--- config.mk ---
export PLATFORM = asap7
export DESIGN_NAME = div_share_ctrl
export DESIGN_NICKNAME = d
export VERILOG_FILES = /design/src/rtl/div_share_pkg.sv /design/src/rtl/div_share_ctrl_rr_arbiter2.sv /design/src/rtl/div_share_ctrl.sv
export SDC_FILE = /design/constraint.sdc
export NUM_CORES = 1
export LEC_CHECK = 0
export BUFFER_PORTS_ARGS = -buffer_cell BUFx2_ASAP7_75t_R
export CAP_MARGIN = 30
export CORE_MARGIN = 1.5
export CORE_UTILIZATION = 35
export CORNER = BC
export CTS_CLUSTER_DIAMETER = 25
export CTS_CLUSTER_SIZE = 25
export DETAILED_ROUTE_END_ITERATION = 12
export GPL_ROUTABILITY_DRIVEN = 0
export PLACE_DENSITY = 0.65
export SLEW_MARGIN = 20
export SYNTH_ARGS = -nofsm -noshare
export SYNTH_HDL_FRONTEND = slang
export SYNTH_SLANG_ARGS = --single-unit
--- constraint.sdc ---
# times in ps, capacitances in fF
create_clock -name clk -period 369 [get_ports clk]
set_clock_uncertainty 5 [all_clocks]
set_input_delay 55.35 -clock clk [delete_from_list [all_inputs] [get_ports clk]]
set_output_delay 55.35 -clock clk [all_outputs]
set_load 1 [all_outputs]
--- src/rtl/div_share_pkg.sv ---
// Shared types and constants for the two-port divider share controller.
package div_share_pkg;

  typedef enum logic [2:0] {
    IDLE,
    FAST,
    ISSUE,
    BUSY,
    ABORT,
    RESP
  } state_e;

  localparam logic [2:0]  F3_DIV    = 3'b100;
  localparam logic [2:0]  F3_DIVU   = 3'b101;
  localparam logic [2:0]  F3_REM    = 3'b110;
  localparam logic [2:0]  F3_REMU   = 3'b111;

  localparam logic [31:0] DIV0_QUOT = 32'hFFFF_FFFF;
  localparam logic [31:0] INT_MIN   = 32'h8000_0000;
  localparam logic [31:0] NEG_ONE   = 32'hFFFF_FFFF;

  // Divide-by-zero and signed overflow are resolved without the divider.
  function automatic logic is_fast_op(input logic [31:0] a,
                                      input logic [31:0] b,
                                      input logic [2:0]  f3);
    return (b == '0) || (!f3[0] && (a == INT_MIN) && (b == NEG_ONE));
  endfunction

  // funct3[1] selects remainder over quotient.
  function automatic logic [31:0] fast_result(input logic [31:0] a,
                                              input logic [31:0] b,
                                              input logic [2:0]  f3);
    if (b == '0) return f3[1] ? a : DIV0_QUOT;
    else         return f3[1] ? '0 : INT_MIN;
  endfunction

endpackage

--- src/rtl/div_share_ctrl_rr_arbiter2.sv ---
// Two-way round-robin arbiter; the pointer names the preferred requester.
module rr_arbiter2
  import div_share_pkg::*;
(
  input  logic       clk,
  input  logic       reset,
  input  logic [1:0] request,
  input  logic       advance,
  output logic [1:0] grant
);

  logic ptr_q;

  // Pick the pointed-to requester when both ask, otherwise the lone one.
  always_comb begin
    grant = request;
    if (request == 2'b11) grant = ptr_q ? 2'b10 : 2'b01;
  end

  // After a grant the pointer moves to the requester that was not served.
  always_ff @(posedge clk or negedge reset) begin
    if (!reset)       ptr_q <= 1'b0;
    else if (advance) ptr_q <= grant[0];
  end

endmodule

--- src/rtl/div_share_ctrl.sv ---
// Shares one iterative divider between two requesters, with a fast path for
// divide-by-zero / signed overflow and per-owner flush.
module div_share_ctrl
  import div_share_pkg::*;
#(
  parameter int NREQ = 2
) (
  input  logic                  clk,
  input  logic                  reset,
  input  logic [NREQ-1:0]       req_valid,
  input  logic [NREQ-1:0][31:0] req_a,
  input  logic [NREQ-1:0][31:0] req_b,
  input  logic [NREQ-1:0][2:0]  req_funct3,
  output logic [NREQ-1:0]       req_ready,
  input  logic [NREQ-1:0]       flush,
  output logic [NREQ-1:0]       rsp_valid,
  output logic [31:0]           rsp_data,
  output logic                  div_valid,
  output logic                  div_flush,
  output logic [31:0]           div_a,
  output logic [31:0]           div_b,
  output logic [2:0]            div_funct3,
  input  logic [31:0]           div_res,
  input  logic                  div_done
);

  state_e      state_q;
  logic [31:0] a_q, b_q, res_q, rsp_data_q;
  logic [2:0]  f3_q;
  logic        owner_q;

  logic [NREQ-1:0] arb_req, grant;
  logic            arb_adv, gnt_id, own_flush, rsp_go;
  logic [31:0]     sel_a, sel_b;
  logic [2:0]      sel_f3;

  rr_arbiter2 u_arb (
    .clk     (clk),
    .reset   (reset),
    .request (arb_req),
    .advance (arb_adv),
    .grant   (grant)
  );

  // Arbitration only in IDLE; a requester flushing itself is not eligible.
  always_comb begin
    arb_req = (state_q == IDLE) ? (req_valid & ~flush) : '0;
    arb_adv = |grant;
    gnt_id  = grant[1];
    sel_a   = req_a[gnt_id];
    sel_b   = req_b[gnt_id];
    sel_f3  = req_funct3[gnt_id];
  end

  // Output decode from state and owner, gated by the owner's flush.
  always_comb begin
    own_flush  = flush[owner_q];
    rsp_go     = ((state_q == FAST) || (state_q == RESP)) && !own_flush;
    req_ready  = grant & {NREQ{reset}};
    rsp_valid  = '0;
    if (rsp_go) rsp_valid[owner_q] = 1'b1;
    // Result appears combinationally with the pulse, otherwise the last one holds.
    rsp_data   = rsp_go ? res_q : rsp_data_q;
    div_valid  = (state_q == ISSUE) && !own_flush;
    div_flush  = ((state_q == ISSUE) || (state_q == BUSY)) && own_flush;
    div_a      = a_q;
    div_b      = b_q;
    div_funct3 = f3_q;
  end

  // Controller FSM and operand/result registers.
  always_ff @(posedge clk or negedge reset) begin
    if (!reset) begin
      state_q    <= IDLE;
      a_q        <= '0;
      b_q        <= '0;
      f3_q       <= '0;
      owner_q    <= 1'b0;
      res_q      <= '0;
      rsp_data_q <= '0;
    end else begin
      case (state_q)
        IDLE: begin
          if (|grant) begin
            a_q     <= sel_a;
            b_q     <= sel_b;
            f3_q    <= sel_f3;
            owner_q <= gnt_id;
            if (is_fast_op(sel_a, sel_b, sel_f3)) begin
              res_q   <= fast_result(sel_a, sel_b, sel_f3);
              state_q <= FAST;
            end else begin
              state_q <= ISSUE;
            end
          end
        end
        ISSUE: state_q <= own_flush ? ABORT : BUSY;
        BUSY: begin
          if (own_flush) begin
            state_q <= ABORT;
          end else if (div_done) begin
            res_q   <= div_res;
            state_q <= RESP;
          end
        end
        ABORT: state_q <= IDLE;
        FAST, RESP: begin
          if (rsp_go) rsp_data_q <= res_q;
          state_q <= IDLE;
        end
        default: state_q <= IDLE;
      endcase
    end
  end

endmodule

After elaboration in Yosys (flattened, before gate mapping)
Cells that the tools add are included.

Order comparisons: 3. Equality and inequality tests: 12. Muxes and demuxes: 29. Bitwise logic cells: 3. Reductions and logical operators: 19.

Operators with widths (count): 32-bit two-way mux (12); 32-bit equality test (second input constant) (2); 32-bit one-hot mux with 2 select lines (1); 32-bit zero test (1); 3-bit two-way mux (6); 2-bit two-way mux (5); 3-bit one-hot mux with 3 select lines (1); 3-bit by 2-bit equality test with 1-bit output (second input constant) (2); 1-bit logical AND (6); 2-bit != test (second input constant) (3); 5-bit AND reduction (1); 2-bit bitwise AND (2); 1-bit by 2-bit < comparator with 1-bit output (second input constant) (2); 2-bit AND reduction (2); 2-bit OR reduction (2); 3-bit by 1-bit equality test with 1-bit output (second input constant) (1); 3-bit equality test (second input constant) (1); 3-bit zero test (1); 1-bit logical OR (3); 1-bit two-way mux (3); 3-bit != test (second input constant) (1); 2-bit equality test (second input constant) (1); 1-bit zero test (2); 2-bit by 1-bit != test with 1-bit output (second input constant) (1); other kinds (4) (4).

Bits in registers: 136. Bits of input ports: 173. Output and inout port bits: 105. Logic and storage cells: 74.

Longest topological paths before layout
Gate-level depths: netlist (run 1).

Depth in word-level cells: 14. Mapped depth: 11. Gate-level depth less buffers: 9.

Hierarchy
Synthesis (run 1) repeated with hierarchy kept, for this count alone.

Cells, all modules: 908. Area, all modules: 123.230 sq um.

By module, submodules not included: div_share_ctrl (times used 1, cells an instance 901, area an instance 122.341 sq um, sequential area each 51.176 sq um); rr_arbiter2 (times used 1, cells an instance 7, area an instance 0.889 sq um, sequential area each 0.379 sq um).

Worst setup path after synthesis (run 1)
No wires, ideal clock.

Kind: flip-flop to flip-flop. From: register state_q[0]. To: register res_q[6]. Setup time: 14.7 ps. Arrival: 289.1 ps. Required time: 349.3 ps. Setup slack: 60.2 ps. Cell stages (with the launch flop): 12. Buffers on the path: 2. Period minus slack after synthesis: 308.8 ps. Path through: DFFASRHQNx1 -> AND3x2 -> AND4x1 -> BUFx6f -> OR4x1 -> AO22x1 -> OR5x1 -> AO21x2 -> AOI22x1 -> BUFx6f -> AO21x1 -> OA21x2.

Word-level cells in the longest chain between the ends: 12. Elaborated cells between the ends (all ways): 30. Those cells by class: eq/ne: 8; mux: 13; reduce/logical: 9.

RTL lines: from (decl) (RTL line div_share_ctrl.sv:27) `state_e state_q;`; from (signal assigned) (RTL line div_share_ctrl.sv:97) `ISSUE: state_q <= own_flush ? ABORT : BUSY;`; 3-bit zero test (RTL line div_share_ctrl.sv:47, div_share_ctrl.sv:82); 2-bit two-way mux (RTL line div_share_ctrl.sv:47) `arb_req = (state_q == IDLE) ? (req_valid & ~flush) : '0;`; 2-bit equality test (RTL line div_share_ctrl_rr_arbiter2.sv:17) `if (request == 2'b11) grant = ptr_q ? 2'b10 : 2'b01;`; 2-bit two-way mux (RTL line div_share_ctrl_rr_arbiter2.sv:17); 32-bit two-way mux (implied by the code) / 3-bit two-way mux (equally long branches) (2 in a row) (RTL line div_share_ctrl.sv:50, div_share_ctrl.sv:52); 32-bit equality test / 1-bit zero test (equally long branches) (RTL line div_share_pkg.sv:26) `return (b == '0) || (!f3[0] && (a == INT_MIN) && (b == NEG_ONE));`; 1-bit logical AND (2 in a row) (RTL line div_share_pkg.sv:26); 1-bit logical OR (RTL line div_share_pkg.sv:26); 2-bit by 1-bit != test with 1-bit output (no source line); 5-bit AND reduction (no source line); to (signal assigned) (RTL line div_share_ctrl.sv:90) `res_q <= fast_result(sel_a, sel_b, sel_f3);`; to (signal assigned) (RTL line div_share_ctrl.sv:102) `res_q <= div_res;`; to (decl) (RTL line div_share_ctrl.sv:28) `logic [31:0] a_q, b_q, res_q, rsp_data_q;`.

Parallel ways exist; a longest one is shown, timed or not. The select of a mux whose other input is x is not followed. A chain may end at the register's enable or synchronous reset.

Worst setup path after layout (run 1)
From: register state_q[0]. To: register res_q[31].

The elaborated chain is that of the path after synthesis.

==> results.md, run 1 <==
* Status: finished clean
* Mapped cell area at 124 um^2
* Initial DRC count at ~320
* M4 routed WL at between 600 and 700 um
* Largest net degree at the start of global routing at 68
* Final Hold Slack at between 5 and 6 ps
* Min cycle time layout at roughly 360 ps
* Most instantiated cells after synthesis: 136 x DFFASRHQNx1, 128 x AOI21x1, 99 x INVx1
* Nets at between 1000 and 1500
* Post-DR wirelength/cell at around 2.9 um
* Clock Power Share at 0.181
* Post-CTS Setup Bufs at 0
* Arrival time worst endpoint at between 400 and 500 ps
* R2r setup slk at 10 ps
* Most used DFF post-synth: DFFASRHQNx1
* Setup tns final at 0 ps
* Clk pin slew, worst setup/hold paths at 13 ps
* Chip height at between 20 and 25 um
* Fmax at 2.78 GHz
* H-tree Lvls at 4
* Post-Syn Instances at ~900
* Warnings, synthesis at 1
* Reg2Reg Depth at 10
* CTS tree: built
* Type of origin of the critical path: flop
* Final Hold Violating Endpoints at 0
* Final setup vio count at 0
* Max IR drop VDD at roughly 4800 uV
* Critical Path RT at around 410 ps
* P_int at 1.98 mW
* Max Slew Vio Count at 0
* Routed wl M3 at between 1500 and 2000 um
* Switch share at 0.387
* TritonCTS Buffers at 17
* PwrDens at roughly 21000 nW/um^2
* M2 WL at roughly 1500 um
* Async SR Flop Fraction at 1.00
* Crit Path Max Fanout at 32
* CTS Sinks at 136
* Vias in the first global route at 9855
* Initial Util at 0.354
* DR vias at 11024
* Fin crit share at 0.974
* Most frequent cell after synthesis: DFFASRHQNx1
* Port Buffers at approximately 280
* Global route overflow at 0
* Inserted Diodes at 0
* Layout cell share with drive strength beyond 1 at 0.330
* Synthesized flop and latch total at 136
* DR DRC count at 0
* Die span in x at approximately 22 um
* Unrepaired setup endpoints after global routing: no
* Area leader, netlist: DFFASRHQNx1
* Total Wirelength at approximately 4200 um
* GRT Util Overall at 0.104
* CTS max path bufs at 2
* Total die area at around 480 um^2
* Hold Buf Count CTS at 1
* Cell row count at 69
* Setup crit end kind: flop
* Sequential share of power at 0.350
* Post-synth top area share at 0.416
* CTS resizes at 0
* R2R Path End: res_q[31]
* Clock Latency Late Sink at between 60 and 70 ps
* Worst slew pin tran at about 190 ps
* I/O pins at approximately 280
* Comb pwr share at 0.469
* Switching power at around 1.3 mW
* Synth area leaders: DFFASRHQNx1 42%, AOI21x1 12%, AND3x1 6.9%, AO21x1 5.0%, NAND2x1 4.9%
* Placed wire-length estimate at between 3000 and 4000 um
* Max_cap viols at 0
* WS Path Type: flop to flop
* Synth unique cells at 33
* Area grow syn2layout at 27.2%
* Vias per inst at about 7.6
* Slew HR at 0.421
* Worst min path class: input port to asynchronous set/reset pin
* Leakage power at around 84 nW
* Drt first pass iters at 5
* First-pass GRT wire length at 6070 um
* Core area at 350 um^2
* Clk root buf: BUFx4
* ANT nets after route at 0
* Sequential-to-total area share from yosys stat at 0.416
* R2R Path Start: state_q[0]
* Syn_area_per_cell at 0.135 um^2
power groups by stage:
stage	clock, mW	combinational (mW)	sequential [mW]
after floorplan	0	1.11	1.12
after global placement	0	1.51	1.14
after detailed placement	0	1.52	1.14
after CTS	0.590	1.53	1.13
after global routing	0.607	1.60	1.14
final	0.586	1.52	1.13
registers in the layout, summed over array words and instances (netlist names):
signal / count
div_a: 32
div_b: 32
res_q: 32
rsp_data_q: 32
div_funct3: 3
state_q: 3
owner_q: 1
u_arb.ptr_q: 1
final cells by class:
type | count | area, um^2
timing repair buffer | 309 | 23.4
clock buffer | 18 | 3.54
tie | 136 | 5.95
multi-input combinational | 605 | 61.6
tap | 138 | 4.02
clock inverter | 14 | 3.05
sequential | 136 | 51.6
inverter | 99 | 4.33
fill | 1867 | 193
worst max-delay path by stage:
stage | startpoint | end | slack (ps)
2_1_floorplan | state_q[0] | res_q[6] | 60
3_3_place_gp | state_q[0] | res_q[6] | 27
3_5_place_dp | state_q[0] | res_q[6] | 22
4_1_cts | state_q[0] | res_q[8] | 19
5_1_grt | state_q[0] | res_q[31] | 5
6_report | state_q[0] | res_q[31] | 10
per-stage QoR:
stage	setup slack [ps]	utilization	instance area (um^2)	total power, mW	cells
2_1_floorplan	60.2	-	130	2.23	1054
3_3_place_gp	26.9	0.431	151	2.65	1421
3_5_place_dp	22.5	0.431	151	2.67	1421
4_1_cts	19.4	0.450	157	3.25	1454
5_1_grt	4.99	0.450	157	3.35	1455
6_report	9.75	0.450	157	3.23	1455
routing by layer:
metal	GRT usage	share of wire	vias to the layer above
M7	0	0	-
M6	0	0	0
M5	0.0328	0.048	0
M4	0.0593	0.15	148
M3	0.193	0.45	1006
M2	0.229	0.35	5986
M1	-	-	3884
logic make-up (layout without fill, tap and decap cells):
group,Yosys count,after routing,share of synthesized area
and+or+nand+nor,317,317,0.238
AOI/OAI and AO/OA,288,288,0.259
buffers and inverters,177,440,0.0859
DFF,136,136,0.416
other,1,136,0.000353
worst max-delay path, cell delays in order (launching register included):
cell and delay, ps:
DFFASRHQNx1 58, AND3x2 35, AND3x2 45, AND2x4 24, OA21x2 18, OR5x1 19, AO21x2 21, AOI22x1 14
BUFx3 32, OA211x2 45, AOI21x1 10
layout by cell type, fill, tap and decap left out, types with 29 or more instances in the layout:
cell,count
AND2x2,36
AND3x1,97
AND4x1,39
AO21x1,71
AO221x1,29
AOI21x1,128
BUFx2,278
DFFASRHQNx1,136
INVx1,99
NAND2x1,69
OA21x2,40
OR4x1,30
TIEHIx1,136
Note: power is estimated with default switching activity, not from simulation.
==> inputs of run 2 (changes only) <==
--- a/config.mk
+++ b/config.mk
@@ -5,7 +5,6 @@
 export SDC_FILE = /design/constraint.sdc
 export NUM_CORES = 1
 export LEC_CHECK = 0
-export BUFFER_PORTS_ARGS = -buffer_cell BUFx2_ASAP7_75t_R
 export CAP_MARGIN = 30
 export CORE_MARGIN = 1.5
 export CORE_UTILIZATION = 35
@@ -13,8 +12,9 @@
 export CTS_CLUSTER_DIAMETER = 25
 export CTS_CLUSTER_SIZE = 25
 export DETAILED_ROUTE_END_ITERATION = 12
+export DONT_BUFFER_PORTS = 1
 export GPL_ROUTABILITY_DRIVEN = 0
-export PLACE_DENSITY = 0.65
+export PLACE_DENSITY = 0.57
 export SLEW_MARGIN = 20
 export SYNTH_ARGS = -nofsm -noshare
 export SYNTH_HDL_FRONTEND = slang
==> results.md, run 2 (synthesis gave the netlist of run 1 again) <==
* Max IR drop VDD at about 5800 uV
* Total Wirelength at ~4300 um
* TritonCTS Buffers at 17
* I/O pins at 278
* Post-CTS Setup Bufs at 0
* Nets at ~1200
* Chip height at 21.8 um
* Core area at 350 um^2
* Post-DR wirelength/cell at between 3 and 4 um
* First-pass GRT wire length at ~5900 um
* Slew HR at 0.576
* Largest net degree at the start of global routing at about 140
* Initial DRC count at around 270
* Most frequent cell on the critical path: AND3x2
* Worst min path class: input port to asynchronous set/reset pin
* Total die area at about 480 um^2
* WS Path Type: flop to flop
* Unrepaired setup endpoints after global routing: no
* Slowest Stage Delay on Critical Path at 58 ps
* GR Util M4 at 0.0812
* Port Buffers at 0
* Layout cell share with drive strength beyond 1 at 0.176
* GRT M2 Usage at 0.209
* Worst slew pin tran at 136 ps
* GR M3 Demand/Resource at 0.189
* Gr busiest metal: M2
* Cell row count at 69
* Max Slew Vio Count at 0
* Area grow syn2layout at 12.1%
* DR vias at 10021
* Status: finished clean
* Clk pin slew, worst setup/hold paths at between 15 and 20 ps
* Type of origin of the critical path: flop
* Fin util at 0.396
* Fmax at between 2 and 3 GHz
* Reg2Reg Depth at 10
* ANT nets after route at 0
* GRT Util Overall at 0.105
* CTS Sinks at 136
* PwrDens at about 21000 nW/um^2
* CP Cell Sequence: AND3x2, AND3x2, NAND2x2, OR4x1, AO22x2, AO21x2, AOI22x1, BUFx3, AO21x1, OA21x2
* Final Hold Violating Endpoints at 0
* Setup tns final at 0 ps
* Min cycle time layout at about 360 ps
* Final setup vio count at 0
* Crit Path Max Fanout at 32
* Final worst slack at 13.4 ps
* CTS max path bufs at 2
* Inserted Diodes at 0
* R2r setup slk at about 13 ps
* Initial Util at 0.354
* Max_cap viols at 0
* Setup crit end kind: flop
* R2R Path Start: state_q[0]
* Placed wire-length estimate at around 3300 um
* Vias in the first global route at about 8400
* Slowest CP cell: DFFASRHQNx1
* Commonest non-fill, non-tap cells in the layout: 136 x DFFASRHQNx1, 136 x TIEHIx1, 128 x AOI21x1
* Clk root buf: BUFx4
* Drt first pass iters at 4
* Fin crit share at 0.964
* Global route overflow at 0
* Hold Buf Count CTS at 23
* Leakage power at roughly 71 nW
* DR DRC count at 0
* Die span in x at about 22 um
* R2R Path End: res_q[8]
* Critical Path RT at around 400 ps
* Pre-CTS WS at 22.9 ps
* CTS tree: built
* Vias per inst at just over 8
* H-tree Lvls at 4
* Clock Latency Late Sink at 63 ps
* Arrival time worst endpoint at 398 ps
==> run 2: layout make-up <==
type | count | area (um^2)
Fill cell | 1770 | 211
Multi-Input combinational cell | 605 | 61.6
Sequential cell | 136 | 51.6
Tie cell | 136 | 5.95
Timing Repair Buffer | 63 | 5.50
Inverter | 99 | 4.33
Tap cell | 138 | 4.02
Clock buffer | 19 | 3.62
Clock inverter | 13 | 2.10
==> run 2: stage by stage <==
stage	hold WS (ps)	area [um^2]	std cells	power [mW]
after floorplan	33.0	130	1054	2.23
after global placement	34.4	130	1136	2.37
after detailed placement	34.8	130	1136	2.37
after CTS	0.0566	137	1191	2.96
after global routing	0.169	139	1209	3.05
final	0.493	139	1209	2.95
==> run 2: where the power goes <==
group	internal (mW)	switching [mW]	leakage (nW)
registers	0.964	0.163	16.6
clock network	0.298	0.273	4.44
logic	0.520	0.728	50.3
total	1.78	1.16	71.3
==> run 2: how the worst max path moves through the flow <==
stage | start | to | slack (ps) | cells past startpoint
2_1_floorplan | state_q[0] | res_q[6] | 60 | 11
6_report | state_q[0] | res_q[8] | 13 | 10
3_5_place_dp | state_q[0] | res_q[8] | 23 | 10
4_1_cts | state_q[0] | res_q[8] | 19 | 10
5_1_grt | state_q[0] | res_q[8] | 7 | 10
3_3_place_gp | state_q[0] | res_q[8] | 25 | 10
==> run 2: layer usage <==
metal  share of wire  wire [um]  vias to the layer above
M7                 0          0                        -
M6            0.0025         11                        0
M5             0.063        271                        6
M4              0.17        739                      211
M3              0.44       1890                      890
M2              0.32       1400                     5522
M1                 -          -                     3392
==> run 2: critical path, delay by kind of cell, from the launching register on <==
family                 cells  cell delay (ps)
buffers and inverters      1               34
AND/OR/NAND/NOR            4              120
AO/OA/AOI/OAI              5              109
flip-flops                 1               58
